==> src/rtl/fir_pkg.sv <==
// fir_pkg: definitions shared by the coefficient loader and the polyphase
// FIR decimator. Both blocks must size their coefficient address ranges the
// same way, so the derived sizes are computed here as functions.
//   ld_state_e : loader sequencer states
//   poly_num() : taps per polyphase branch
//   n_wr()     : coefficient writes per load (symmetric half, all branches)
package fir_pkg;

  typedef enum logic [1:0] {
    ST_IDLE   = 2'd0,
    ST_LOAD   = 2'd1,
    ST_SETTLE = 2'd2,
    ST_RUN    = 2'd3
  } ld_state_e;

  function automatic int poly_num(input int ord, input int m);
    return (ord + 1) / m;
  endfunction

  // Only the first half of each branch is sent; the decimator mirrors the rest.
  function automatic int n_wr(input int ord, input int m);
    return m * ((poly_num(ord, m) + 1) / 2);
  endfunction

endpackage

==> src/rtl/fir_coeff_loader.sv <==
// fir_coeff_loader: sequences a symmetric half coefficient set from a host
// valid/ready stream into the decimator coefficient write port. It holds off
// the decimator sample flow while loading and for SETTLE_CYC cycles after the
// final write, then passes samples through.
// Ports:
//   clk, rst          clock, asynchronous active-high reset
//   start             one-cycle load request
//   s_valid/s_ready   coefficient beat handshake; s_data beat, s_last final beat
//   c_we/c_addr/c_in  registered decimator coefficient write port
//   smp_valid         upstream sample valid
//   flt_valid_in      sample valid to decimator, only passed in RUN
//   busy              LOAD or SETTLE
//   loaded            complete error-free set resident
//   done              one-cycle pulse on entry to RUN
//   err               sticky malformed-load flag, cleared by the next start
module fir_coeff_loader
  import fir_pkg::*;
#(
  parameter int ORD        = 255,
  parameter int M          = 8,
  parameter int COEFF_SIZE = 16,
  parameter int SETTLE_CYC = 200
) (
  input  logic                      clk,
  input  logic                      rst,
  input  logic                      start,
  input  logic                      s_valid,
  output logic                      s_ready,
  input  logic [COEFF_SIZE-1:0]     s_data,
  input  logic                      s_last,
  output logic                      c_we,
  output logic [$clog2(ORD+1)-1:0]  c_addr,
  output logic [COEFF_SIZE-1:0]     c_in,
  input  logic                      smp_valid,
  output logic                      flt_valid_in,
  output logic                      busy,
  output logic                      loaded,
  output logic                      done,
  output logic                      err
);

  localparam int POLY_NUM = poly_num(ORD, M);
  localparam int N_WR     = M * ((POLY_NUM + 1) / 2);
  localparam int AW       = $clog2(ORD + 1);
  localparam int SW       = (SETTLE_CYC > 0) ? $clog2(SETTLE_CYC + 1) : 1;

  localparam logic [AW-1:0] LAST_IDX    = AW'(N_WR - 1);
  localparam logic [SW-1:0] SETTLE_LAST = SW'((SETTLE_CYC > 0) ? SETTLE_CYC - 1 : 0);
  localparam bit            NO_SETTLE   = (SETTLE_CYC == 0);

  ld_state_e       state_q;
  logic [AW-1:0]   wr_cnt;
  logic [SW-1:0]   settle_cnt;

  // Decoded straight from the state register: no extra sample latency, and
  // ready falls the cycle after the beat that leaves LOAD.
  assign s_ready      = (state_q == ST_LOAD);
  assign busy         = (state_q == ST_LOAD) || (state_q == ST_SETTLE);
  assign flt_valid_in = smp_valid && (state_q == ST_RUN);

  always_ff @(posedge clk or posedge rst) begin
    if (rst) begin
      state_q    <= ST_IDLE;
      wr_cnt     <= '0;
      settle_cnt <= '0;
      c_we       <= 1'b0;
      c_addr     <= '0;
      c_in       <= '0;
      loaded     <= 1'b0;
      done       <= 1'b0;
      err        <= 1'b0;
    end else begin
      c_we <= 1'b0;
      done <= 1'b0;
      case (state_q)
        ST_IDLE: begin
          if (start) begin
            state_q <= ST_LOAD;
            wr_cnt  <= '0;
            loaded  <= 1'b0;
            err     <= 1'b0;
          end
        end

        // start is ignored here; a beat in the same cycle still goes through.
        ST_LOAD: begin
          if (s_valid) begin
            if (s_last && (wr_cnt != LAST_IDX)) begin
              // Short load: the marked beat is dropped, not written.
              err     <= 1'b1;
              state_q <= ST_IDLE;
            end else begin
              c_we   <= 1'b1;
              c_addr <= wr_cnt;
              c_in   <= s_data;
              wr_cnt <= wr_cnt + 1'b1;
              if (wr_cnt == LAST_IDX) begin
                if (s_last) begin
                  state_q    <= ST_SETTLE;
                  settle_cnt <= '0;
                end else begin
                  // Full count reached without a terminator: written, but flagged.
                  err     <= 1'b1;
                  state_q <= ST_IDLE;
                end
              end
            end
          end
        end

        ST_SETTLE: begin
          if (start) begin
            state_q <= ST_LOAD;
            wr_cnt  <= '0;
            loaded  <= 1'b0;
            err     <= 1'b0;
          end else if (NO_SETTLE || (settle_cnt == SETTLE_LAST)) begin
            state_q <= ST_RUN;
            done    <= 1'b1;
            loaded  <= 1'b1;
          end else begin
            settle_cnt <= settle_cnt + 1'b1;
          end
        end

        ST_RUN: begin
          if (start) begin
            state_q <= ST_LOAD;
            wr_cnt  <= '0;
            loaded  <= 1'b0;
            err     <= 1'b0;
          end
        end

        default: state_q <= ST_IDLE;
      endcase
    end
  end

endmodule

==> config.mk <==
export PLATFORM = ihp-sg13g2
export DESIGN_NAME = fir_coeff_loader
export DESIGN_NICKNAME = d
export VERILOG_FILES = /design/src/rtl/fir_pkg.sv /design/src/rtl/fir_coeff_loader.sv
export SDC_FILE = /design/constraint.sdc
export NUM_CORES = 1
export LEC_CHECK = 0
export ABC_CLOCK_PERIOD_IN_PS = 3840
export BUFFER_PORTS_ARGS = -buffer_cell sg13g2_buf_2
export CAP_MARGIN = 30
export CORE_ASPECT_RATIO = 1.4
export CORE_MARGIN = 25
export CORE_UTILIZATION = 59
export CTS_CLUSTER_SIZE = 4
export DETAILED_ROUTE_END_ITERATION = 7
export GPL_ROUTABILITY_DRIVEN = 0
export MAX_ROUTING_LAYER = Metal4
export PLACE_DENSITY = 0.95
export SLEW_MARGIN = 20
export SYNTH_ARGS = -nofsm -noshare
export SYNTH_HDL_FRONTEND = slang
export SYNTH_SLANG_ARGS = --single-unit
export TNS_END_PERCENT = 30
==> constraint.sdc <==
create_clock -name clk -period 3.84 [get_ports clk]
set_input_delay 0.768 -clock clk [delete_from_list [all_inputs] [get_ports clk]]
set_output_delay 0.768 -clock clk [all_outputs]
set_load 0.005 [all_outputs]
After elaboration in Yosys (flattened, before gate mapping):

Cells that the tools add are included.
Widths: inputs -> output; s select.

* bits in registers: 46
* bits of input ports: 22
* output and inout bits: 31
* logic and storage cells: 77

* add/sub/neg operators: 2
* equal/unequal tests: 17
* mux-type cells: 34
* bitwise operators: 1
* reduce and logical (&&, ||, !) cells: 14

Operators with widths (count)
* $mux 8: 9
* $pmux 8 s2: 2
* $add 8x1->8 const B: 2
* $mux 2: 7
* $mux 1: 13
* $reduce_and 3->1: 3
* $eq 8x7->1 const B: 1
* $eq 8x8->1 const B: 1
* $ne 2x1->1 const B: 4
* $ne 2x2->1 const B: 4
* $ne 8x7->1 const B: 1
* $reduce_and 4->1: 2
* $reduce_and 7->1: 1
* $ne 3x2->1 const B: 2
* $pmux 2 s3: 1
* $eq 2x2->1 const B: 2
* $pmux 1 s2: 2
* $reduce_bool 2->1: 2
* $ne 3x1->1 const B: 1
* $reduce_or 3->1: 1
* $eq 2x1->1 const B: 1
* $logic_and 1x1->1: 2
* $logic_not 2->1: 1
* $reduce_or 2->1: 1
* other kinds (2): 2

Logic depth before layout (Yosys ltp):

Gate-level depths: netlist of the first run.

* depth in word-level cells: 5
* mapped depth: 7
* depth with buffers taken out: 5

Worst setup path after synthesis of the first run:

No wires, ideal clock.

* path kind: input to output
* from: input port smp_valid
* to: output port flt_valid_in
* arrival time: 877 ps
* required time: 3072 ps
* setup slack: 2195 ps
* stages: 1
* path buffers: 0
* path through: and3_1

* longest elaborated chain between the ends: 1

RTL lines
* start, declared: line fir_coeff_loader.sv:34 `input logic smp_valid,`
* $logic_and 1x1->1: line fir_coeff_loader.sv:59 `assign flt_valid_in = smp_valid && (state_q == ST_RUN);`
* end, declared: line fir_coeff_loader.sv:35 `output logic flt_valid_in,`

No other way between the ends.

Worst setup path in the final report of the first run:

* from: register wr_cnt[2]
* to: register c_in[4]

* longest elaborated chain between the ends: 4

RTL lines
* start, declared: line fir_coeff_loader.sv:52 `logic [AW-1:0] wr_cnt;`
* start signal, assigned: line fir_coeff_loader.sv:96 `wr_cnt <= wr_cnt + 1'b1;`
* $ne 8x7->1: line fir_coeff_loader.sv:88 `if (s_last && (wr_cnt != LAST_IDX)) begin`
* $logic_and 1x1->1: line fir_coeff_loader.sv:88
* $not 1->1 (no line)
* $reduce_and 3->1 (no line)
* end signal, assigned: line fir_coeff_loader.sv:95 `c_in <= s_data;`
* end, declared: line fir_coeff_loader.sv:33 `output logic [COEFF_SIZE-1:0] c_in,`

No other way between the ends.
A chain may end at the register's enable or synchronous reset.

==> results.txt, run 1 <==
Detailed-placement wirelength estimate: 6040 um
Syn Inst Count: 204
PortBufs: 52
Post-Route WL: 7700 um
Synth top area share: 0.545
Worst Path Required: 3.95 ns
Die area: 18000 sq um
CORE AREA: 6620 sq um
Vias: 1758
Tightest Pin Transition: 0.550 ns
Chip height: 149 um
Largest net degree at the start of global routing: 9
Syn avg cell area: 20.3 sq um
Tapcells: 0
Hold Path Class: flip-flop to flip-flop
TritonRoute pass-1 iters: 4
Clock Tree Root: buf_4
Total gr overflow: 0
DR vias/cell: 6.39
Total GRT Usage: 0.0840
Area grow syn2layout: 13.4%
Vias in the first global route: 1741
PostCTS Resize Cnt: 0
Most common cell after layout, fill and taps aside: buf_2
Initial antenna violation count: 0
Largest cells by area after synthesis: dfrbpq_1 (55%), mux2_1 (10%), a221oi_1 (3.2%), mux2_2 (2.9%), inv_1 (2.2%)
PD cells: 228 nW/um^2
Cell taking the most area after synthesis: dfrbpq_1
Seq cells post-synth: 46
# diodes: 0
Max-fanout violation count: 0
Startpoint types: flip-flop
Critical path's largest stage delay: 0.29 ns
RSZ-0062 raised after global routing: no
Maximum vdd drop: 0.000820 V
Leakage power: 149 nW
TritonCTS clock tree: built
Yosys warning count: 1
Ys flop type: dfrbpq_1
Final period util: 0.466
Reg clk slew, reported paths: 0.04 ns
Clk buf depth: 2
Slowest cell on crit path: or3_1
CP dominant cell by count: buf_1
Metal2 Wirelength: 4360 um
R2R setup slack: 2.05 ns
First-pass GRT wire length: 11700 um
Final Critical Period: 1.79 ns
Die X: 121 um
TNS Setup: 0 ns
Clock Latency Late Sink: 0.22 ns
Share of post-route cells with drive strength above 1: 0.255
Syn_nets: 226
Rel. slew slack: 0.781
Count of different cell masters after synthesis: 31
Postcts setup bufs: 0
Post-CTS Hold Fix Bufs: 0
I/O Pins: 53
Starting Density: 0.624
1st-iter DRT viols: 102
Crit Path Class: flip-flop to flip-flop
# setup viols final: 0
Fmax: 0.559 GHz
Post-DR wirelength/cell: 28.0 um
Num CTS Buffers: 9
Max-slew violations: 0
Power Total: 1.07 mW
Max cap viols: 0
Metal4 wire len: 263 um
Crit end category: flip-flop
Final core occ: 0.708
Metal3 Wirelength: 3080 um
CP arrival: 1.90 ns
Rows: 25
Pre-CTS setup slack: 1.84 ns
Routed Antenna Nets: 0
Seq/Total Area, Yosys: 0.545
Most frequent cells in the layout: buf_2 (52), dfrbpq_1 (46), mux2_1 (23)
Final worst setup slack: 2.05 ns
Synth Cell Area: 4130 sq um
Clock Skew: 0.00335 ns
# DRC: 0
Fin. Hold Viols: 0
Nets: 297
CTS HTree Levels: 3
Status: completed
Num Clock Sinks: 46
Worst-path maximum fanout: 8
Crit path cell chain: nand4_1, or3_1, a21oi_2, buf_1, buf_1, mux2_2
==> flip-flops by register name, indices dropped and copies added, names as in the netlist <==
register and count:
c_we 1, wr_cnt 8, c_in 16, loaded 1, state_q 2, c_addr 8
err 1, settle_cnt 8, done 1
==> synth_stat cells, types with 2 or more instances <==
library cell / number
a21oi_1: 10
o21ai_1: 3
and4_1: 3
a22oi_1: 2
nand3_1: 7
buf_1: 4
a21o_1: 5
buf_16: 2
and2_1: 3
nor2_1: 11
dfrbpq_1: 46
buf_8: 2
nand2b_1: 9
or3_1: 5
nand3b_1: 4
mux2_2: 6
or4_1: 2
nor4_1: 6
nand2_1: 10
nor2b_1: 2
mux2_1: 23
nor3_1: 4
nand4_1: 3
a221oi_1: 9
inv_1: 17
==> cell type report <==
| class | instances | area (sq um) |
|---|---|---|
| inverters | 17 | 92.5 |
| fillers | 302 | 1940 |
| clock inverters | 2 | 10.9 |
| clock buffers | 9 | 131 |
| repair buffers | 69 | 595 |
| flip-flops and latches | 46 | 2250 |
| multi-input cells | 132 | 1600 |
==> kinds of logic after synthesis <==
logic type	after synthesis	synth area share
AOI/OAI and AO/OA	30	0.0843
muxes	29	0.130
DFF	46	0.545
buffers and inverters	26	0.0663
xor gates and xnor gates	1	0.00351
and+or+nand+nor	72	0.170
==> worst max-delay path: cells and delay by family (launching register included) <==
kind	cells	cell delay (ns)
flip-flops	1	0.23
AND/OR/NAND/NOR	2	0.57
multiplexers	1	0.23
AO/OA/AOI/OAI	1	0.18
buffers and inverters	2	0.45
==> per-layer routing <==
metal,vias to the layer above,global-route usage,share of wire
Metal5,-,-,0
Metal1,911,-,-
Metal2,788,0.166,0.57
Metal4,0,0,0.034
Metal3,59,0.0856,0.40
==> where the power goes <==
part / switching, mW / total (mW) / internal (mW)
logic: 0.0576 / 0.138 / 0.0801
clock network: 0.0966 / 0.184 / 0.0876
registers: 0.0289 / 0.748 / 0.719
==> stage by stage <==
step / instances / instance area [sq um] / hold WS [ns]
6_report: 275 / 4690 / 0.301
5_1_grt: 275 / 4690 / 0.320
4_1_cts: 275 / 4690 / 0.302
3_5_place_dp: 264 / 4550 / 0.289
3_3_place_gp: 264 / 4550 / 0.274
2_1_floorplan: 204 / 4130 / 0.269
==> path summary, 6_finish.rpt <==
| check | start | to | depth (start not counted) |
|---|---|---|---|
| hold reg to reg | err$_DFFE_PP0P_ | err$_DFFE_PP0P_ | 2 |
| hold / removal | err$_DFFE_PP0P_ | err$_DFFE_PP0P_ | 2 |
| max in group asynchronous | rst | c_in[15]$_DFFE_PP0P_ | 4 |
| setup reg to reg | wr_cnt[2]$_DFFE_PP0P_ | c_in[4]$_DFFE_PP0P_ | 6 |
| min in group asynchronous | rst | done$_DFF_PP0_ | 2 |
| setup / recovery | wr_cnt[2]$_DFFE_PP0P_ | c_in[4]$_DFFE_PP0P_ | 6 |
No activity file was read; power rests on OpenSTA's default activity.
==> run 2: changes to the inputs <==
--- a/config.mk
+++ b/config.mk
@@ -5,17 +5,17 @@
 export SDC_FILE = /design/constraint.sdc
 export NUM_CORES = 1
 export LEC_CHECK = 0
-export ABC_CLOCK_PERIOD_IN_PS = 3840
+export ABC_CLOCK_PERIOD_IN_PS = 1550
 export BUFFER_PORTS_ARGS = -buffer_cell sg13g2_buf_2
 export CAP_MARGIN = 30
 export CORE_ASPECT_RATIO = 1.4
 export CORE_MARGIN = 25
-export CORE_UTILIZATION = 59
+export CORE_UTILIZATION = 49
 export CTS_CLUSTER_SIZE = 4
 export DETAILED_ROUTE_END_ITERATION = 7
 export GPL_ROUTABILITY_DRIVEN = 0
 export MAX_ROUTING_LAYER = Metal4
-export PLACE_DENSITY = 0.95
+export PLACE_DENSITY = 0.89
 export SLEW_MARGIN = 20
 export SYNTH_ARGS = -nofsm -noshare
 export SYNTH_HDL_FRONTEND = slang
==> constraint.sdc (replaced) <==
create_clock -name clk -period 1.55 [get_ports clk]
set_input_delay 0.31 -clock clk [delete_from_list [all_inputs] [get_ports clk]]
set_output_delay 0.31 -clock clk [all_outputs]
set_load 0.005 [all_outputs]
==> run 2 against run 1 <==
Net effect: utilization is 13 points lower; critical endpoint is now c_in[12]$_DFFE_PP0P_; cell area rose by 0.85%; hold slack got worse by 0.030 ns; clock power rose to 2.5 times the previous value; sequential share of layout area is 0.41 points lower; sequential power grew 150%; via count is 0.85% lower; worst setup slack got worse by 1.9 ns; fmax up 30%; routed wire length down 1.1%; register-to-register slack got worse by 1.9 ns.
==> results.txt, run 2 (synthesis results as in run 1) <==
PD cells: 561 nW/um^2 (+150%)
I/O Pins: 53 (unchanged)
Num Clock Sinks: 46 (unchanged)
Maximum vdd drop: 0.0128 V (+1500%)
Starting Density: 0.508 (-0.116)
Most flops, register: c_in
Worst Path Required: 1.66 ns (-2.29 ns)
Cell depth of the worst flop-to-flop path: 5 (-1)
Vias: 1743 (-0.85%)
Largest net degree at the start of global routing: 9 (unchanged)
Tightest Pin Transition: 0.255 ns (-0.295 ns)
CP arrival: 1.48 ns (-0.42 ns)
Clock Latency Late Sink: 0.23 ns (about the same)
Post-Route WL: 7620 um (-1.1%)
Total GRT Usage: 0.0729 (-0.0111)
1st-iter DRT viols: 107 (+4.9%)
TNS Setup: 0 ns (unchanged)
Num CTS Buffers: 9 (unchanged)
Final Critical Period: 1.37 ns (-0.417 ns)
CTS HTree Levels: 3 (unchanged)
Max cap viols: 0 (unchanged)
Fillers: 434 (+44%)
Total gr overflow: 0 (unchanged)
Postcts setup bufs: 0 (unchanged)
Pre-CTS setup slack: 0.207 ns (-1.63 ns)
Die X: 128 um (+5.7%)
Leakage power: 240 nW (+61%)
Most common cell after layout, fill and taps aside: buf_2
Max reg flops: 16 (unchanged)
CORE AREA: 8130 sq um (+23%)
PortBufs: 52 (unchanged)
Max-fanout violation count: 0 (unchanged)
Routed Antenna Nets: 0 (unchanged)
Clock Skew: 0.0111 ns (+0.00775 ns)
Fmax: 0.730 GHz (+30%)
# setup viols final: 0 (unchanged)
Clk buf depth: 2 (unchanged)
RSZ-0062 raised after global routing: no
First-pass GRT wire length: 11700 um (-0.31%)
PostCTS Resize Cnt: 0 (unchanged)
Nets: 302 (+1.7%)
Rows: 28 (+12%)
Max-slew violations: 0 (unchanged)
Crit end category: flip-flop
Rel. slew slack: 0.898 (+0.118)
TritonCTS clock tree: built
Status: completed
Fin cells: 280 (+1.8%)
Post-CTS Hold Fix Bufs: 0 (unchanged)
Tapcells: 0 (unchanged)
Area grow syn2layout: 14.4%
Clock Tree Root: buf_4
Initial antenna violation count: 0 (unchanged)
DR vias/cell: 6.23 (-2.6%)
Fin. Hold Viols: 0 (unchanged)
Share of post-route cells with drive strength above 1: 0.257 (+0.00260)
Final worst setup slack: 0.179 ns (-1.87 ns)
Most frequent cells in the layout: buf_2 (54), dfrbpq_1 (46), mux2_1 (23)
Dpl cells: 269 (+1.9%)
Post-DR wirelength/cell: 27.2 um (-2.9%)
Worst-path maximum fanout: 7 (-1)
Die area: 20200 sq um (+13%)
R2R setup slack: 0.18 ns (-1.87 ns)
Vias in the first global route: 1768 (+1.6%)
Reg clk slew, reported paths: 0.04 ns (about the same)
Final period util: 0.884 (+0.419)
TritonRoute pass-1 iters: 4 (unchanged)
Min-Delay Path Depth: 2 (unchanged)
Detailed-placement wirelength estimate: 6160 um (+2.0%)
Startpoint types: flip-flop
Chip height: 159 um (+6.5%)
Hold Path Class: input port to flip-flop
Power Total: 2.65 mW (+150%)
# diodes: 0 (unchanged)
Min Hold Slack: 0.272 ns (-0.0296 ns)
# DRC: 0 (unchanged)
Crit Path Class: flip-flop to flip-flop
run 2: cell count changes in the layout (fill, tap and decap cells not counted):
cell | before | now
buf_1 | 17 | 20
buf_2 | 52 | 54
run 2: area by class of cell:
cell class	instances	area [sq um]	area share
Sequential cell	46	2250	0.477
Multi-Input combinational cell	132	1600	0.339
Timing Repair Buffer	74	635	0.134
Clock buffer	9	131	0.0276
Inverter	17	92.5	0.0196
Clock inverter	2	10.9	0.00230
run 2: final timing paths:
kind,from,end
max,wr_cnt[2]$_DFFE_PP0P_,c_in[12]$_DFFE_PP0P_
min,s_data[15],c_in[15]$_DFFE_PP0P_
max reg2reg,wr_cnt[2]$_DFFE_PP0P_,c_in[12]$_DFFE_PP0P_
min reg2reg,err$_DFFE_PP0P_,err$_DFFE_PP0P_
max in group asynchronous,rst,settle_cnt[5]$_DFFE_PP0P_
min in group asynchronous,rst,done$_DFF_PP0_
run 2: stage by stage:
stage	area, sq um	util
global route	4730	0.581
detailed placement	4580	0.564
finish	4730	0.581
CTS	4730	0.581
global placement	4580	0.564
floorplan	4130	-
run 2: where the power goes:
group	total [mW]	switching, mW	internal [mW]
Combinational	0.336	0.136	0.200
Clock	0.466	0.249	0.217
Sequential	1.85	0.0665	1.78
Total	2.65	0.451	2.20
run 2: critical path, cell delays in order, from the launching register on:
cell and delay, ns:
dfrbpq_1 0.24, nand4_1 0.16, or3_1 0.25, a21oi_2 0.19
buf_1 0.21, mux2_1 0.20
run 2: per-layer routing:
metal	part of all wire	GRT usage	routed length [um]
Metal2	0.58	0.143	4420
Metal3	0.39	0.0749	2990
Metal4	0.028	0	211
Metal5	0	-	0
==> run 3: changes to the inputs <==
--- a/config.mk
+++ b/config.mk
@@ -5,18 +5,19 @@
 export SDC_FILE = /design/constraint.sdc
 export NUM_CORES = 1
 export LEC_CHECK = 0
+export ABC_AREA = 1
 export ABC_CLOCK_PERIOD_IN_PS = 1550
 export BUFFER_PORTS_ARGS = -buffer_cell sg13g2_buf_2
 export CAP_MARGIN = 30
 export CORE_ASPECT_RATIO = 1.4
 export CORE_MARGIN = 25
-export CORE_UTILIZATION = 49
+export CORE_UTILIZATION = 48
 export CTS_CLUSTER_SIZE = 4
 export DETAILED_ROUTE_END_ITERATION = 7
 export GPL_ROUTABILITY_DRIVEN = 0
 export MAX_ROUTING_LAYER = Metal4
 export PLACE_DENSITY = 0.89
-export SLEW_MARGIN = 20
+export SLEW_MARGIN = 15
 export SYNTH_ARGS = -nofsm -noshare
 export SYNTH_HDL_FRONTEND = slang
 export SYNTH_SLANG_ARGS = --single-unit
==> constraint.sdc (replaced) <==
create_clock -name clk -period 1.55 [get_ports clk]
set_input_delay 0.2325 -clock clk [delete_from_list [all_inputs] [get_ports clk]]
set_output_delay 0.2325 -clock clk [all_outputs]
set_load 0.005 [all_outputs]
==> run 3 against run 2 <==
Net effect: clock skew fell by 0.0044 ns; register-to-register slack got worse by 0.06 ns; total power increased by 28%; fmax down 4.1%; highest routed layer unchanged.
==> results.txt, run 3 <==
CP delay by family, top: simple AND/OR/NAND/NOR gates
Most flops, register: c_in
# diodes: 0 (unchanged)
Syn_nets: 236 (+4.4%)
Crit Path Class: flip-flop to flip-flop
Largest net degree at the start of global routing: 9 (unchanged)
Detailed-placement wirelength estimate: 5640 um (-8.4%)
Crit path buf inv count: 1 (unchanged)
Crit path cell chain: nand3_1, nor3_2, nand4_1, nand2_1, nand2_2, buf_1, mux2_1
Clock Tree Root: buf_4
Clk buf depth: 2 (unchanged)
Total GRT Usage: 0.0717 (-0.00129)
Chip height: 155 um (-2.4%)
Initial antenna violation count: 0 (unchanged)
Ys flop type: dfrbpq_1
Crit end category: flip-flop
Clock Latency Late Sink: 0.22 ns (about the same)
Final Critical Period: 1.43 ns (+0.0590 ns)
Worst-path maximum fanout: 8 (+1)
Clock Skew: 0.00673 ns (-0.00438 ns)
Post-CTS Hold Fix Bufs: 0 (unchanged)
Postcts setup bufs: 0 (unchanged)
Leakage power: 220 nW (-8.4%)
Tapcells: 0 (unchanged)
PortBufs: 52 (unchanged)
# setup viols final: 0 (unchanged)
Pre-CTS setup slack: 0.162 ns (-0.0443 ns)
Cell taking the most area after synthesis: dfrbpq_1
Yosys warning count: 1 (unchanged)
Vias in the first global route: 1686 (-4.6%)
I/O Pins: 53 (unchanged)
Rel. slew slack: 0.912 (+0.0137)
CTS HTree Levels: 3 (unchanged)
First-pass GRT wire length: 11000 um (-6.0%)
Commonest cells in the netlist: dfrbpq_1 (46), nand2_1 (46), inv_1 (27), o21ai_1 (21), mux2_1 (16)
RSZ-0062 raised after global routing: no
Worst Path Required: 1.65 ns (about the same)
Fmax: 0.699 GHz (-4.1%)
Num Clock Sinks: 46 (unchanged)
Seq/Total Area, Yosys: 0.598 (+0.0528)
Share of post-route cells with drive strength above 1: 0.234 (-0.0227)
Count of different cell masters after synthesis: 21 (-32%)
Nets: 312 (+3.3%)
Final period util: 0.922 (+0.0381)
PD cells: 762 nW/um^2 (+36%)
1st-iter DRT viols: 75 (-30%)
Status: completed
Area grow syn2layout: 18.4%
Starting Density: 0.496 (-0.0122)
Post-Route WL: 6830 um (-10%)
Max-fanout violation count: 0 (unchanged)
Max reg flops: 16 (unchanged)
Routed Antenna Nets: 0 (unchanged)
Rows: 27 (-3.6%)
Slowest cell on crit path: nand4_1
Synth top area share: 0.598 (+0.0528)
Seq cells post-synth: 46 (unchanged)
Die area: 19300 sq um (-4.5%)
Largest cells by area after synthesis: dfrbpq_1 (60%), nand2_1 (8.9%), mux2_1 (7.7%), o21ai_1 (5.1%), inv_1 (3.9%)
Total gr overflow: 0 (unchanged)
Synth Cell Area: 3770 sq um (-8.8%)
Max cap viols: 0 (unchanged)
CORE AREA: 7590 sq um (-6.6%)
Vias: 1610 (-7.6%)
PostCTS Resize Cnt: 0 (unchanged)
Num CTS Buffers: 9 (unchanged)
Most frequent cells in the layout: buf_2 (54), nand2_1 (46), dfrbpq_1 (46)
CP arrival: 1.53 ns (+0.05 ns)
Critical path's largest stage delay: 0.22 ns (-0.03 ns)
Syn avg cell area: 17.6 sq um (-13%)
Most common cell after layout, fill and taps aside: buf_2
Origin of the worst min-delay path: s_data[8]
Reg clk slew, reported paths: 0.05 ns (about the same)
Startpoint types: flip-flop
DR vias/cell: 5.55 (-11%)
# DRC: 0 (unchanged)
TritonRoute pass-1 iters: 4 (unchanged)
R2R setup slack: 0.12 ns (-0.06 ns)
Post-DR wirelength/cell: 23.5 um (-13%)
Cell depth of the worst flop-to-flop path: 7 (+2)
Die X: 125 um (-2.1%)
Reg2reg start: wr_cnt[1]$_DFFE_PP0P_
Min-Delay Path Depth: 2 (unchanged)
Final worst setup slack: 0.120 ns (-0.0590 ns)
Worst setup path start: wr_cnt[1]$_DFFE_PP0P_
TNS Setup: 0 ns (unchanged)
Maximum vdd drop: 0.00373 V (-71%)
Tightest Pin Transition: 0.221 ns (-0.0342 ns)
Syn Inst Count: 214 (+4.9%)
Fin. Hold Viols: 0 (unchanged)
Worst hold endpoint: c_in[8]$_DFFE_PP0P_
R2R Path End: c_in[4]$_DFFE_PP0P_
TritonCTS clock tree: built
Max-slew violations: 0 (unchanged)
Hold Path Class: input port to flip-flop
==> run 3: cell types whose count changed after synthesis, moves of 6 or more <==
| cell | delta |
|---|---|
| nand2_1 | +36 |
| o21ai_1 | +18 |
| inv_1 | +10 |
| a221oi_1 | -9 |
| mux2_1 | -7 |
| mux2_2 | -6 |
==> run 3: kinds of logic after synthesis <==
group | synth area share
and+or+nand+nor | 0.199
DFF | 0.598
muxes | 0.0771
buffers and inverters | 0.0530
AOI/OAI and AO/OA | 0.0650
xor gates and xnor gates | 0.00771
==> run 3: metrics by stage <==
| step | total power, mW | area, sq um | hold slack [ns] | util | std cells |
|---|---|---|---|---|---|
| after floorplan | 2.59 | 3770 | 0.273 | - | 214 |
| after global placement | 2.93 | 4320 | 0.276 | 0.569 | 279 |
| after detailed placement | 2.97 | 4320 | 0.283 | 0.569 | 279 |
| after CTS | 3.43 | 4460 | 0.192 | 0.588 | 290 |
| after global routing | 3.58 | 4460 | 0.177 | 0.588 | 290 |
| final | 3.40 | 4460 | 0.202 | 0.588 | 290 |
==> run 3: layout make-up <==
class	count	area [sq um]
Inverter	27	147
Clock buffer	9	131
Multi-Input combinational cell	137	1310
Timing Repair Buffer	69	606
Clock inverter	2	10.9
Sequential cell	46	2250
Fill cell	403	3130
==> run 3: power breakdown <==
group	internal (mW)	switching [mW]
logic	0.377	0.346
clock network	0.217	0.248
registers	2.08	0.127
==> run 3: worst max-delay path by stage <==
stage,cells after the start,endpoint,slack (ns)
CTS,7,c_in[4]$_DFFE_PP0P_,0.16
global route,9,wr_cnt[5]$_DFFE_PP0P_,0.02
floorplan,1,c_addr[0]$_DFFE_PP0P_,0.31
detailed placement,7,c_in[3]$_DFFE_PP0P_,0.16
finish,7,c_in[4]$_DFFE_PP0P_,0.12
global placement,7,c_in[6]$_DFFE_PP0P_,0.25
==> run 3: layer usage <==
metal   global-route usage  part of all wire  routed length (um)  vias up
Metal2               0.140              0.58                3970      708
Metal4                   0             0.012                  84        0
Metal5                   -                 0                   0        -
Metal3              0.0739              0.41                2770       19
Metal1                   -                 -                   -      883
